## src/rtl/mem_port_arbiter.sv

```systemverilog
// Two-requester arbiter sharing one single-port memory between instruction fetch and data.
// Data wins by default; fetch is forced through after STARVE_MAX consecutive data grants.
module mem_port_arbiter #(
    parameter int ADDR_WIDTH = 32,
    parameter int DATA_WIDTH = 32,
    parameter int STARVE_MAX = 4
) (
    input  logic                                  clk,
    input  logic                                  rst_n,
    input  logic                                  if_req,
    input  logic [ADDR_WIDTH-1:0]                 if_addr,
    output logic                                  if_gnt,
    output logic                                  if_rvalid,
    output logic [DATA_WIDTH-1:0]                 if_rdata,
    input  logic                                  d_req,
    input  logic                                  d_we,
    input  logic [2:0]                            d_op,
    input  logic [ADDR_WIDTH-1:0]                 d_addr,
    input  logic [DATA_WIDTH-1:0]                 d_wdata,
    output logic                                  d_gnt,
    output logic                                  d_rvalid,
    output logic [DATA_WIDTH-1:0]                 d_rdata,
    output logic                                  mem_en,
    output logic                                  mem_we,
    output logic [2:0]                            mem_op,
    output logic [ADDR_WIDTH-1:0]                 mem_addr,
    output logic [DATA_WIDTH-1:0]                 mem_wdata,
    input  logic [DATA_WIDTH-1:0]                 mem_rdata,
    output logic                                  stall,
    output logic [1:0]                            dbg_rsp_owner,
    output logic [$clog2(STARVE_MAX+1)-1:0]       dbg_starve_cnt
);
    localparam int CW = $clog2(STARVE_MAX + 1);
    localparam logic [CW-1:0] STARVE_LIM = CW'(STARVE_MAX);
    localparam logic [2:0] OP_WORD = 3'b010;

    typedef enum logic [1:0] {
        OWN_NONE = 2'd0,
        OWN_IF   = 2'd1,
        OWN_D    = 2'd2
    } owner_t;

    // Handshake: a requester holds req and its attributes until it sees gnt
    // in the same cycle; read data returns with rvalid exactly one cycle later.
    owner_t        rsp_owner;
    logic [CW-1:0] starve_cnt;

    always_comb begin
        if_gnt = 1'b0;
        d_gnt  = 1'b0;
        // rst_n is active-high: 1 holds the block in reset.
        if (!rst_n) begin
            if (if_req && (!d_req || starve_cnt == STARVE_LIM)) begin
                if_gnt = 1'b1;
            end else if (d_req) begin
                d_gnt = 1'b1;
            end
        end
    end

    always_comb begin
        mem_en    = 1'b0;
        mem_we    = 1'b0;
        mem_op    = 3'b000;
        mem_addr  = '0;
        mem_wdata = '0;
        if (if_gnt) begin
            mem_en   = 1'b1;
            mem_op   = OP_WORD;
            mem_addr = if_addr;
        end else if (d_gnt) begin
            mem_en    = 1'b1;
            mem_we    = d_we;
            mem_op    = d_op;
            mem_addr  = d_addr;
            mem_wdata = d_wdata;
        end
    end

    always_ff @(posedge clk) begin
        if (rst_n) begin
            rsp_owner  <= OWN_NONE;
            starve_cnt <= '0;
        end else begin
            if (if_gnt) begin
                rsp_owner <= OWN_IF;
            end else if (d_gnt && !d_we) begin
                rsp_owner <= OWN_D;
            end else begin
                rsp_owner <= OWN_NONE;
            end

            if (if_gnt || !if_req) begin
                starve_cnt <= '0;
            end else if (d_gnt && starve_cnt != STARVE_LIM) begin
                starve_cnt <= starve_cnt + 1'b1;
            end
        end
    end

    // A response still owed when reset arrives is dropped, not presented.
    assign if_rvalid = (rsp_owner == OWN_IF) && !rst_n;
    assign d_rvalid  = (rsp_owner == OWN_D) && !rst_n;
    assign if_rdata  = if_rvalid ? mem_rdata : '0;
    assign d_rdata   = d_rvalid ? mem_rdata : '0;

    assign stall = !rst_n && ((if_req && !if_gnt) || (d_req && !d_gnt));

    assign dbg_rsp_owner  = rsp_owner;
    assign dbg_starve_cnt = starve_cnt;
endmodule

```

## config.mk

```make
export PLATFORM = asap7
export DESIGN_NAME = mem_port_arbiter
export DESIGN_NICKNAME = d
export VERILOG_FILES = /design/src/rtl/mem_port_arbiter.sv
export SDC_FILE = /design/constraint.sdc
export NUM_CORES = 1
export LEC_CHECK = 0
export BUFFER_PORTS_ARGS = -buffer_cell BUFx2_ASAP7_75t_R
export CAP_MARGIN = 20
export CORE_ASPECT_RATIO = 1.25
export CORE_MARGIN = 1
export CORE_UTILIZATION = 27
export CORNER = BC
export CTS_BUF_LIST = BUFx8_ASAP7_75t_R
export DETAILED_ROUTE_END_ITERATION = 7
export PLACE_DENSITY = 0.81
export SYNTH_ARGS = -nofsm -noshare
export SYNTH_HDL_FRONTEND = slang
export SYNTH_SLANG_ARGS = --single-unit
```

## constraint.sdc

```tcl
# times in ps, capacitances in fF
create_clock -name clk -period 155 [get_ports clk]
set_input_delay 23.25 -clock clk [delete_from_list [all_inputs] [get_ports clk]]
set_output_delay 23.25 -clock clk [all_outputs]
set_load 5 [all_outputs]
```

==> metrics.txt, run 1 <==
# TYPE chip_impl_metric gauge
chip_impl_info{name="run_status",value="complete, but fails checks"} 1
chip_impl_info{name="violations_in_the_final_reports",value="negative setup slack"} 1
chip_impl_metric{name="core_area",unit="um^2"} 72.0
chip_impl_metric{name="clock_tree.htree_level_count",unit=""} 1
chip_impl_metric{name="avgSynthCellArea",unit="um^2"} 0.104
chip_impl_metric{name="io_buffer_count",unit=""} 278
chip_impl_metric{name="power.clock.fraction",unit=""} 0.199
chip_impl_metric{name="power_switching",unit="W"} 0.000210
chip_impl_metric{name="globalRouteOverflowTotal",unit=""} 0
chip_impl_metric{name="worst-slew-pin-transition",unit="ps"} 42.3
chip_impl_metric{name="post-route-drc-count",unit=""} 0
chip_impl_metric{name="effective_utilization_at_floorplan",unit=""} 0.275
chip_impl_metric{name="weighted_congestion_reported_at_the_end_of_routability_driven_placement",unit=""} 0.599
chip_impl_metric{name="die_w",unit="um"} 9.65
chip_impl_metric{name="total_nets_after_synthesis",unit=""} 326
chip_impl_metric{name="path_clk_slew",unit="ps"} 7
chip_impl_metric{name="detailed_place_hpwl",unit="um"} 901
chip_impl_info{name="synthFlopType",value="DFFHQNx1"} 1
chip_impl_metric{name="tcrit_tclk_final",unit=""} 1.39
chip_impl_metric{name="ioPinCount",unit=""} 279
chip_impl_metric{name="regToRegSetupSlack",unit="ps"} 8
chip_impl_metric{name="worst_ep_required_time",unit="ps"} 132
chip_impl_metric{name="cts_made_buffers",unit=""} 3
chip_impl_metric{name="comb_pwr_share",unit=""} 0.710
chip_impl_metric{name="max-slew-margin-rel",unit=""} 0.868
chip_impl_metric{name="final_critical_path_setup_slack",unit="ps"} -60.5
chip_impl_info{name="synthMostInstantiatedCell",value="AND2x2"} 1
chip_impl_metric{name="layout.area.seq",unit="um^2"} 1.47
chip_impl_metric{name="netlist-cell-type-count",unit=""} 19
chip_impl_info{name="critical_path_class",value="reg -> out"} 1
chip_impl_metric{name="max_clock_freq",unit="GHz"} 4.64
chip_impl_metric{name="multiInputGateArea",unit="um^2"} 19.9
chip_impl_metric{name="synthesis.yosys.warnings",unit=""} 1
chip_impl_metric{name="report.final.slew_viol_count",unit=""} 0
chip_impl_metric{name="crit_path_max_fanout",unit=""} 24
chip_impl_info{name="synthDominantAreaCellType",value="AND2x2"} 1
chip_impl_metric{name="synth.ff_latch_count",unit=""} 5
chip_impl_info{name="cts_tree",value="built"} 1
chip_impl_info{name="holdPathEnd",value="dbg_rsp_owner[1]$_SDFF_PP0_"} 1
chip_impl_metric{name="ys_seq_area_frac",unit=""} 0.0737
chip_impl_metric{name="grt_util_all_layers",unit=""} 0.136
chip_impl_metric{name="totalWireLength",unit="mm"} 1.44
chip_impl_metric{name="nFillCells",unit=""} 275
chip_impl_metric{name="firstDrtPassIters",unit=""} 4
chip_impl_metric{name="clock_latency",unit="ps"} 31
chip_impl_metric{name="irDropWorstVdd",unit="mV"} 5.91
chip_impl_metric{name="via_count",unit=""} 3695
chip_impl_metric{name="post-route-min-period",unit="ps"} 216
chip_impl_metric{name="clock_skew",unit="ps"} 0.336
chip_impl_metric{name="ant_nets",unit=""} 0
chip_impl_metric{name="hold_violations",unit=""} 0
chip_impl_metric{name="synthesis.instances",unit=""} 190
chip_impl_metric{name="ff2ff_path_depth",unit=""} 5
chip_impl_metric{name="syn-cell-area",unit="um^2"} 19.8
chip_impl_metric{name="route.layer.m2.wl",unit="um"} 380
chip_impl_metric{name="drt_first_iter_violations",unit=""} 98
chip_impl_info{name="crit-reg2reg-launch",value="dbg_starve_cnt[0]$_SDFFE_PP0P_"} 1
chip_impl_metric{name="seq_power_share",unit=""} 0.091
chip_impl_info{name="critical_path.reg2reg.endpoint",value="dbg_rsp_owner[1]$_SDFF_PP0_"} 1
chip_impl_metric{name="vias_per_cell",unit=""} 6.63
chip_impl_metric{name="cellInternalPower",unit="W"} 0.000360
chip_impl_metric{name="wl_m4",unit="um"} 239
chip_impl_metric{name="via_count_of_the_first_global_routing_pass",unit=""} 3701
chip_impl_metric{name="maxCapViolations",unit=""} 0
chip_impl_info{name="synth_top_cells_by_area",value="AND2x2, AO33x2, AND3x1"} 1
chip_impl_metric{name="dpl_cell_area",unit="um^2"} 42.9
chip_impl_info{name="synth.top_cells.by_count",value="AND2x2, AO33x2, AND3x1"} 1
chip_impl_metric{name="final_layout_size_suffix_gt1_frac",unit=""} 0.971
chip_impl_metric{name="grt_start_max_net_pins",unit=""} 41
chip_impl_metric{name="synth_top_cell_area_share",unit=""} 0.305
chip_impl_info{name="critPathCaptureType",value="primary output"} 1
chip_impl_metric{name="grt_first_pass_wirelength",unit="mm"} 1.89
chip_impl_info{name="highest-signal-layer",value="M5"} 1
chip_impl_info{name="clock_tree.root_cell",value="BUFx8"} 1
chip_impl_metric{name="antennaDiodeCount",unit=""} 0
chip_impl_metric{name="finish.instance_area",unit="um^2"} 58.3
chip_impl_metric{name="floorplan.die_area",unit="um^2"} 112
chip_impl_metric{name="dieHeight",unit="um"} 11.6
chip_impl_metric{name="finalSetupViolations",unit=""} 136
chip_impl_info{name="cp-start-kind",value="flop"} 1
chip_impl_metric{name="p_leak",unit="nW"} 55.0
chip_impl_metric{name="areaGrowthSynthToFinish",unit="%"} 195
chip_impl_metric{name="final_net_count",unit=""} 624
chip_impl_metric{name="placementRows",unit=""} 35
chip_impl_metric{name="max-clock-path-buffers",unit=""} 2
chip_impl_metric{name="total_power",unit="W"} 0.000571
chip_impl_metric{name="holdPathStages",unit=""} 3
chip_impl_metric{name="ys_async_sr_fraction",unit=""} 0
chip_impl_metric{name="power_density",unit="nW/um^2"} 9790
chip_impl_info{name="rsz0062_at_grt",value="true"} 1
chip_impl_metric{name="clkSinkCount",unit=""} 5
chip_impl_metric{name="m3WireLength",unit="um"} 669
chip_impl_info{name="hold_class",value="in -> reg"} 1
chip_impl_metric{name="wire_per_inst",unit="um"} 2.59
chip_impl_metric{name="power.switching_fraction",unit=""} 0.369
chip_impl_info{name="timing.hold.worst.start",value="d_we"} 1
chip_impl_metric{name="worstPathArrival",unit="ps"} 192
-- cell families after synthesis --
logic type | synth area share
AOI/OAI and AO/OA | 0.275
xor gates and xnor gates | 0.0162
buffers and inverters | 0.137
DFF | 0.0737
and+or+nand+nor | 0.498
-- how the worst max path moves through the flow --
stage                                         startpoint       endpoint  cells after the start
after floorplan           dbg_starve_cnt[1]$_SDFFE_PP0P_   mem_addr[28]                      4
after global placement    dbg_starve_cnt[0]$_SDFFE_PP0P_    mem_addr[3]                      5
after detailed placement  dbg_starve_cnt[0]$_SDFFE_PP0P_  mem_wdata[31]                      6
after CTS                 dbg_starve_cnt[0]$_SDFFE_PP0P_   mem_addr[23]                      5
after global routing      dbg_starve_cnt[0]$_SDFFE_PP0P_   mem_wdata[2]                      6
final                     dbg_starve_cnt[0]$_SDFFE_PP0P_    mem_addr[0]                      5
-- cell usage in the layout, fill, tap and decap left out, types with 4 or more instances in the layout --
cell type / synthesis / routed
BUFx2: 20 / 149
BUFx6f: 5 / 130
AND2x4: 1 / 65
AND3x2: 9 / 35
BUFx3: 1 / 34
AO33x2: 32 / 32
INVx1: 7 / 6
AND2x2: 69 / 5
DFFHQNx1: 5 / 4
BUFx4f: 0 / 4
-- per-stage QoR --
step / setup slack, ps / instances / TNS (ps) / hold slack (ps) / utilization
3_5_place_dp: -30.9 / 536 / -2390 / 39.3 / 0.596
2_1_floorplan: -28.3 / 190 / -1690 / 26.4 / -
6_report: -60.5 / 557 / -5755 / 8.83 / 0.810
4_1_cts: -58.2 / 554 / -5386 / 7.00 / 0.745
3_3_place_gp: -28.5 / 536 / -2311 / 39.0 / 0.596
5_1_grt: -64.7 / 557 / -6159 / 8.98 / 0.810
-- final cells by class --
type,count,area share
Timing Repair Buffer,319,0.580
Multi-Input combinational cell,150,0.342
Clock inverter,1,0.000751
Tap cell,70,0.0350
Sequential cell,5,0.0253
Inverter,9,0.00801
Clock buffer,3,0.00901
-- sequential cells by signal (all words and copies together) (netlist names) --
signal          cells
dbg_rsp_owner       2
dbg_starve_cnt      3
-- power groups by stage --
stage          clock, W  sequential [W]  combinational (W)
6_report       0.000113       0.0000521           0.000405
5_1_grt        0.000117       0.0000521           0.000414
4_1_cts        0.000113       0.0000520           0.000370
3_5_place_dp          0       0.0000528           0.000314
3_3_place_gp          0       0.0000527           0.000311
2_1_floorplan         0       0.0000532           0.000167
-- worst max-delay path, cell delays in order, from the launching register on --
cell and delay [ps]:
DFFHQNx2 45, BUFx3 20, AO31x2 18, BUFx6f 18
AO33x2 34, BUFx2 20
-- repair_timing --
action	CTS	global route
cloned	8	0
pin swaps	37	28
endpoints found under the setup margin	136	137
gates resized for setup	312	134
setup buffers	6	3
hold buffers	0	0
-- routing by layer --
| metal | vias up | GRT usage |
|---|---|---|
| M7 | - | 0 |
| M5 | 0 | 0.0878 |
| M1 | 1308 | - |
| M2 | 1774 | 0.216 |
| M6 | 0 | 0 |
| M3 | 457 | 0.275 |
| M4 | 156 | 0.0930 |
(Power assumes the default switching activity.)
==> run 2, diff against run 1 <==
Settings changed: CORE_UTILIZATION 27 to 30, PLACE_DENSITY 0.81 to 0.85.
Clock period 155 ps to 230 ps, I/O delays scaled along.
==> run 2 against run 1 <==
The flow still finishes with violations (negative setup slack). Hold slack improved by 9.4 ps. Final area decreased by 28%. Register-to-register slack improved by 88 ps.
==> metrics.txt, run 2 (same netlist as run 1, synthesis figures left out) <==
# TYPE chip_impl_metric gauge
chip_impl_info{name="run_status",value="complete, but fails checks"} 1
chip_impl_info{name="violations_in_the_final_reports",value="negative setup slack"} 1
chip_impl_metric{name="clkSinkCount",unit=""} 5
chip_impl_metric{name="gr-usage-m3",unit=""} 0.205
chip_impl_metric{name="via_count_of_the_first_global_routing_pass",unit=""} 3280
chip_impl_metric{name="pre_cts_slack",unit="ps"} 16.8
chip_impl_metric{name="worstSetupPathDepth",unit=""} 5
chip_impl_metric{name="floorplan.die_area",unit="um^2"} 103
chip_impl_metric{name="grtUsagem2",unit=""} 0.206
chip_impl_metric{name="post-route-drc-count",unit=""} 0
chip_impl_info{name="timing.critical_path.slowest_stage_cell",value="DFFHQNx1"} 1
chip_impl_metric{name="worst-slew-pin-transition",unit="ps"} 77.0
chip_impl_info{name="hold_class",value="in -> reg"} 1
chip_impl_metric{name="cts_made_buffers",unit=""} 3
chip_impl_metric{name="finish.cell_count_without_fillers",unit=""} 522
chip_impl_metric{name="antennaDiodeCount",unit=""} 0
chip_impl_metric{name="placementRows",unit=""} 33
chip_impl_info{name="critical_path_class",value="reg -> out"} 1
chip_impl_metric{name="detailed_place_hpwl",unit="um"} 892
chip_impl_metric{name="wire_per_inst",unit="um"} 2.02
chip_impl_metric{name="crit_path_max_fanout",unit=""} 40
chip_impl_metric{name="multiInputGateArea",unit="um^2"} 15.8
chip_impl_metric{name="weighted_congestion_reported_at_the_end_of_routability_driven_placement",unit=""} 0.597
chip_impl_metric{name="hold_slack",unit="ps"} 18.2
chip_impl_metric{name="path_clk_slew",unit="ps"} 7
chip_impl_metric{name="globalRouteOverflowTotal",unit=""} 0
chip_impl_metric{name="vias_per_cell",unit=""} 6.39
chip_impl_metric{name="finalSetupViolations",unit=""} 18
chip_impl_metric{name="max_clock_freq",unit="GHz"} 4.26
chip_impl_metric{name="max-clock-path-buffers",unit=""} 2
chip_impl_metric{name="final_critical_path_setup_slack",unit="ps"} -4.95
chip_impl_metric{name="worstPathArrival",unit="ps"} 200
chip_impl_info{name="rsz0062_at_grt",value="true"} 1
chip_impl_metric{name="drt_first_iter_violations",unit=""} 105
chip_impl_metric{name="nFillCells",unit=""} 387
chip_impl_metric{name="worst_ep_required_time",unit="ps"} 196
chip_impl_metric{name="layout.core_utilization",unit=""} 0.658
chip_impl_metric{name="firstDrtPassIters",unit=""} 4
chip_impl_metric{name="place.detailed.instances",unit=""} 517
chip_impl_metric{name="effective_utilization_at_floorplan",unit=""} 0.309
chip_impl_metric{name="io_buffer_count",unit=""} 278
chip_impl_metric{name="post_cts.repair.setup_buffers",unit=""} 0
chip_impl_metric{name="core_area",unit="um^2"} 64.0
chip_impl_info{name="clock_tree.root_cell",value="BUFx8"} 1
chip_impl_metric{name="cts_hold_repair.buffers",unit=""} 0
chip_impl_metric{name="grt_util_all_layers",unit=""} 0.116
chip_impl_metric{name="report.final.slew_viol_count",unit=""} 0
chip_impl_metric{name="areaGrowthSynthToFinish",unit="%"} 113
chip_impl_info{name="crit_path_cells",value="INVx3 > OR4x2 > BUFx12f > AO33x2 > BUFx3"} 1
chip_impl_info{name="final_cell_mix",value="BUFx2, AND2x2, AO33x2"} 1
chip_impl_metric{name="groute.layer.m4.usage",unit=""} 0.0969
chip_impl_info{name="cts_tree",value="built"} 1
chip_impl_metric{name="path_buf_inv",unit=""} 3
chip_impl_metric{name="clock_latency",unit="ps"} 31
chip_impl_metric{name="grt_start_max_net_pins",unit=""} 41
chip_impl_metric{name="irDropWorstVdd",unit="mV"} 2.42
chip_impl_metric{name="holdPathStages",unit=""} 3
chip_impl_metric{name="clock_tree.htree_level_count",unit=""} 1
chip_impl_metric{name="clock_skew",unit="ps"} 0.501
chip_impl_metric{name="ff2ff_path_depth",unit=""} 3
chip_impl_metric{name="post-route-min-period",unit="ps"} 235
chip_impl_metric{name="critical-path-max-stage-delay",unit="ps"} 42
chip_impl_metric{name="final_net_count",unit=""} 593
chip_impl_metric{name="grt_first_pass_wirelength",unit="mm"} 1.55
chip_impl_metric{name="hold_violations",unit=""} 0
chip_impl_metric{name="maxCapViolations",unit=""} 0
chip_impl_metric{name="ioPinCount",unit=""} 279
chip_impl_metric{name="max-slew-margin-rel",unit=""} 0.759
chip_impl_metric{name="final_layout_size_suffix_gt1_frac",unit=""} 0.901
chip_impl_metric{name="largest_reg_flops",unit=""} 3
chip_impl_metric{name="ant_nets",unit=""} 0
chip_impl_metric{name="tcrit_tclk_final",unit=""} 1.02
chip_impl_info{name="startpoint",value="dbg_starve_cnt[0]$_SDFFE_PP0P_"} 1
chip_impl_metric{name="via_count",unit=""} 3337
chip_impl_info{name="cp-start-kind",value="flop"} 1
chip_impl_info{name="crit-reg2reg-launch",value="dbg_starve_cnt[2]$_SDFFE_PP0P_"} 1
chip_impl_metric{name="p_leak",unit="nW"} 30.5
chip_impl_metric{name="totalWireLength",unit="mm"} 1.05
chip_impl_metric{name="dieHeight",unit="um"} 11.1
chip_impl_info{name="timing.hold.worst.start",value="d_we"} 1
chip_impl_info{name="critPathCaptureType",value="primary output"} 1
chip_impl_metric{name="layout.area.seq",unit="um^2"} 1.46
chip_impl_info{name="mostFrequentLayoutCell",value="BUFx2"} 1
chip_impl_info{name="top_usage_layer",value="M2"} 1
chip_impl_info{name="cpLargestDelayFamily",value="buffers and inverters"} 1
chip_impl_metric{name="die_w",unit="um"} 9.26
chip_impl_metric{name="power_density",unit="nW/um^2"} 7580
run 2: cell types whose count changed in the layout (fill, tap and decap cells not counted), sizes merged:
cell,delta
AO31,+1
BUF,-32
run 2: final cells by class:
| type | instances | share of cell area |
|---|---|---|
| tap | 66 | 0.0457 |
| inverter | 9 | 0.0104 |
| sequential | 5 | 0.0347 |
| timing repair buffer | 287 | 0.519 |
| multi-input combinational | 151 | 0.376 |
| clock inverter | 1 | 0.00104 |
| clock buffer | 3 | 0.0125 |
run 2: power breakdown:
part	switching, W	internal [W]
registers	0.000000613	0.0000341
clock network	0.0000153	0.0000596
logic	0.000105	0.000104
total	0.000121	0.000198
run 2: final timing paths:
| kind | end | slack, ps |
|---|---|---|
| setup / recovery | mem_addr[3] | -5 |
| hold / removal | dbg_rsp_owner[1]$_SDFF_PP0_ | 18 |
| setup reg to reg | dbg_rsp_owner[0]$_SDFF_PP0_ | 95 |
| hold reg to reg | dbg_starve_cnt[0]$_SDFFE_PP0P_ | 57 |
run 2: stage by stage:
stage	area, um^2	TNS [ps]	power [W]
after floorplan	19.8	0	0.000146
after global placement	40.6	0	0.000237
after detailed placement	40.6	0	0.000238
after CTS	41.7	-0.818	0.000316
after global routing	42.1	-87.3	0.000327
final	42.1	-43.0	0.000319
run 2: layer usage:
metal  wire length [um]  vias up
M7                    0        -
M6                    0        0
M5                  117        0
M4                  195      150
M3                  422      386
M2                  317     1552
M1                    -     1249
run 2: repair_timing:
item,in CTS,in global routing
pin swaps,1,0
resized for setup,14,21
cloned,1,0
setup endpoints to repair,32,32
endpoints found under the hold margin,0,0
run 2: worst reg2reg max path: stages (launching register included):
cell	delay (ps)
DFFHQNx1	43
INVx1	22
AO31x2	37
AND2x2	23
==> run 3, diff against run 2 <==
Settings changed: SKIP_LAST_GASP set to 1.
==> run 3 against run 2 <==
Non-clock buffer count did not move. Via count is essentially flat. The flow still finishes with violations (negative setup slack). Clock skew down 0.086 ps. Die area unchanged. Setup slack got worse by 5.4 ps. Sequential power about the same. Count of clock-buffer cells in the layout unchanged. Clock power barely moved. Highest routed layer unchanged. Utilization down 0.71 points. Global-route usage down 0.11 points.
==> metrics.txt, run 3 (same netlist as run 1, synthesis figures left out) <==
# TYPE chip_impl_metric gauge
chip_impl_metric{name="critical-path-max-stage-delay",unit="ps"} 42
chip_impl_metric{name="effective_utilization_at_floorplan",unit=""} 0.309
chip_impl_metric{name="nFillCells",unit=""} 390
chip_impl_metric{name="grt_first_pass_wirelength",unit="mm"} 1.54
chip_impl_metric{name="antennaDiodeCount",unit=""} 0
chip_impl_metric{name="maxCapViolations",unit=""} 0
chip_impl_metric{name="largest_reg_flops",unit=""} 3
chip_impl_metric{name="post-route-min-period",unit="ps"} 240
chip_impl_metric{name="max_clock_freq",unit="GHz"} 4.16
chip_impl_metric{name="finish.cell_count_without_fillers",unit=""} 522
chip_impl_metric{name="post-route-drc-count",unit=""} 0
chip_impl_metric{name="grtUsagem2",unit=""} 0.208
chip_impl_metric{name="p_leak",unit="nW"} 29.8
chip_impl_metric{name="globalRouteOverflowTotal",unit=""} 0
chip_impl_metric{name="path_buf_inv",unit=""} 3
chip_impl_metric{name="irDropWorstVdd",unit="mV"} 2.42
chip_impl_metric{name="power_switching",unit="W"} 0.000120
chip_impl_metric{name="via_count_of_the_first_global_routing_pass",unit=""} 3273
chip_impl_metric{name="tcrit_tclk_final",unit=""} 1.04
chip_impl_metric{name="core_area",unit="um^2"} 64.0
chip_impl_info{name="critical_path_class",value="reg -> out"} 1
chip_impl_info{name="crit_path_cells",value="INVx3 > OR4x2 > BUFx12f > AO33x2 > BUFx2"} 1
chip_impl_info{name="critPathCaptureType",value="primary output"} 1
chip_impl_metric{name="layout.area.seq",unit="um^2"} 1.46
chip_impl_metric{name="drt_first_iter_violations",unit=""} 98
chip_impl_metric{name="total_power",unit="W"} 0.000314
chip_impl_info{name="clock_tree.root_cell",value="BUFx8"} 1
chip_impl_metric{name="floorplan.die_area",unit="um^2"} 103
chip_impl_info{name="timing.critical_path.slowest_stage_cell",value="DFFHQNx1"} 1
chip_impl_info{name="cpLargestDelayFamily",value="buffers and inverters"} 1
chip_impl_metric{name="groute.layer.m4.usage",unit=""} 0.0957
chip_impl_metric{name="finalSetupViolations",unit=""} 26
chip_impl_metric{name="cts_made_buffers",unit=""} 3
chip_impl_metric{name="dieHeight",unit="um"} 11.1
chip_impl_metric{name="clock_latency",unit="ps"} 31
chip_impl_metric{name="totalWireLength",unit="mm"} 1.05
chip_impl_metric{name="final_critical_path_setup_slack",unit="ps"} -10.3
chip_impl_metric{name="comb_pwr_share",unit=""} 0.651
chip_impl_metric{name="worstPathArrival",unit="ps"} 206
chip_impl_metric{name="areaGrowthSynthToFinish",unit="%"} 111
chip_impl_info{name="final_cell_mix",value="BUFx2, AND2x2, AO33x2"} 1
chip_impl_metric{name="hold_slack",unit="ps"} 18.1
chip_impl_metric{name="firstDrtPassIters",unit=""} 4
chip_impl_metric{name="weighted_congestion_reported_at_the_end_of_routability_driven_placement",unit=""} 0.597
chip_impl_info{name="hold_class",value="in -> reg"} 1
chip_impl_metric{name="final_layout_size_suffix_gt1_frac",unit=""} 0.901
chip_impl_metric{name="die_w",unit="um"} 9.26
chip_impl_metric{name="ioPinCount",unit=""} 279
chip_impl_metric{name="gr-usage-m3",unit=""} 0.203
chip_impl_metric{name="report.final.slew_viol_count",unit=""} 0
chip_impl_metric{name="grt_util_all_layers",unit=""} 0.115
chip_impl_metric{name="power.switching_fraction",unit=""} 0.383
chip_impl_info{name="run_status",value="complete, but fails checks"} 1
chip_impl_metric{name="multiInputGateArea",unit="um^2"} 15.8
chip_impl_metric{name="pre_cts_slack",unit="ps"} 16.8
chip_impl_metric{name="power.clock.fraction",unit=""} 0.238
chip_impl_metric{name="placementRows",unit=""} 33
chip_impl_metric{name="clock_skew",unit="ps"} 0.415
chip_impl_info{name="mostFrequentLayoutCell",value="BUFx2"} 1
chip_impl_info{name="cp-start-kind",value="flop"} 1
chip_impl_info{name="cts_tree",value="built"} 1
chip_impl_metric{name="ant_nets",unit=""} 0
chip_impl_metric{name="via_count",unit=""} 3336
chip_impl_metric{name="seq_power_share",unit=""} 0.111
chip_impl_metric{name="clock_tree.htree_level_count",unit=""} 1
chip_impl_metric{name="clkSinkCount",unit=""} 5
chip_impl_metric{name="cellInternalPower",unit="W"} 0.000194
chip_impl_metric{name="crit_path_max_fanout",unit=""} 40
chip_impl_metric{name="detailed_place_hpwl",unit="um"} 892
chip_impl_metric{name="cts_hold_repair.buffers",unit=""} 0
chip_impl_metric{name="final_net_count",unit=""} 593
chip_impl_metric{name="worst_ep_required_time",unit="ps"} 196
chip_impl_metric{name="max-slew-margin-rel",unit=""} 0.756
chip_impl_metric{name="io_buffer_count",unit=""} 278
chip_impl_metric{name="place.detailed.instances",unit=""} 517
chip_impl_metric{name="wire_per_inst",unit="um"} 2.01
chip_impl_metric{name="path_clk_slew",unit="ps"} 7
chip_impl_metric{name="power_density",unit="nW/um^2"} 7540
chip_impl_info{name="violations_in_the_final_reports",value="negative setup slack"} 1
chip_impl_metric{name="vias_per_cell",unit=""} 6.39
chip_impl_metric{name="max-clock-path-buffers",unit=""} 2
chip_impl_metric{name="grt_start_max_net_pins",unit=""} 41
chip_impl_info{name="rsz0062_at_grt",value="true"} 1
chip_impl_info{name="top_usage_layer",value="M2"} 1
chip_impl_metric{name="hold_violations",unit=""} 0
chip_impl_metric{name="worst-slew-pin-transition",unit="ps"} 78.1
run 3: changes by cell type in the layout (fill, tap and decap cells not counted):
cell / before / now
BUFx2: 251 / 274
BUFx3: 31 / 10
BUFx6f: 4 / 2
run 3: path summary, 6_finish.rpt:
path | startpoint | end | slack [ps] | cells after the start
max | dbg_starve_cnt[0]$_SDFFE_PP0P_ | mem_addr[3] | -10 | 5
min | d_we | dbg_rsp_owner[1]$_SDFF_PP0_ | 18 | 3
max reg2reg | dbg_starve_cnt[2]$_SDFFE_PP0P_ | dbg_rsp_owner[0]$_SDFF_PP0_ | 95 | 3
min reg2reg | dbg_starve_cnt[2]$_SDFFE_PP0P_ | dbg_starve_cnt[0]$_SDFFE_PP0P_ | 58 | 1
run 3: metal layers:
layer	up-vias	wire length, um
M1	1249	-
M2	1536	318
M3	407	423
M4	144	196
M5	0	111
M6	0	0
M7	-	0
run 3: power groups by stage:
stage	logic [W]	registers (W)	clock network (W)
after floorplan	0.000110	0.0000357	0
after global routing	0.000210	0.0000347	0.0000769
final	0.000204	0.0000347	0.0000748
after CTS	0.000204	0.0000347	0.0000755
after global placement	0.000201	0.0000353	0
after detailed placement	0.000203	0.0000353	0
run 3: worst min-delay path: cells and delay by family:
family | cells | cell delay [ps]
buf+inv | 2 | 15
simple gates | 1 | 10
run 3: timing repair:
item | in CTS | in global routing
resized for setup | 4 | 4
gates cloned | 1 | 0
pin swaps | 1 | 0
endpoints found under the setup margin | 32 | 32
setup buffers | 0 | 0
run 3: cell type report:
| class | instances | share of cell area |
|---|---|---|
| flip-flops and latches | 5 | 0.0350 |
| repair buffers | 287 | 0.514 |
| well taps | 66 | 0.0462 |
| inverters | 9 | 0.0105 |
| clock buffers | 3 | 0.0126 |
| multi-input cells | 151 | 0.380 |
| clock inverters | 1 | 0.00105 |
run 3: through the flow:
stage               area [um^2]  TNS, ps   util
floorplan                  19.8        0      -
global placement           40.6        0  0.634
detailed placement         40.6        0  0.634
CTS                        41.6    -9.19  0.650
global route               41.6     -119  0.650
finish                     41.6     -142  0.650
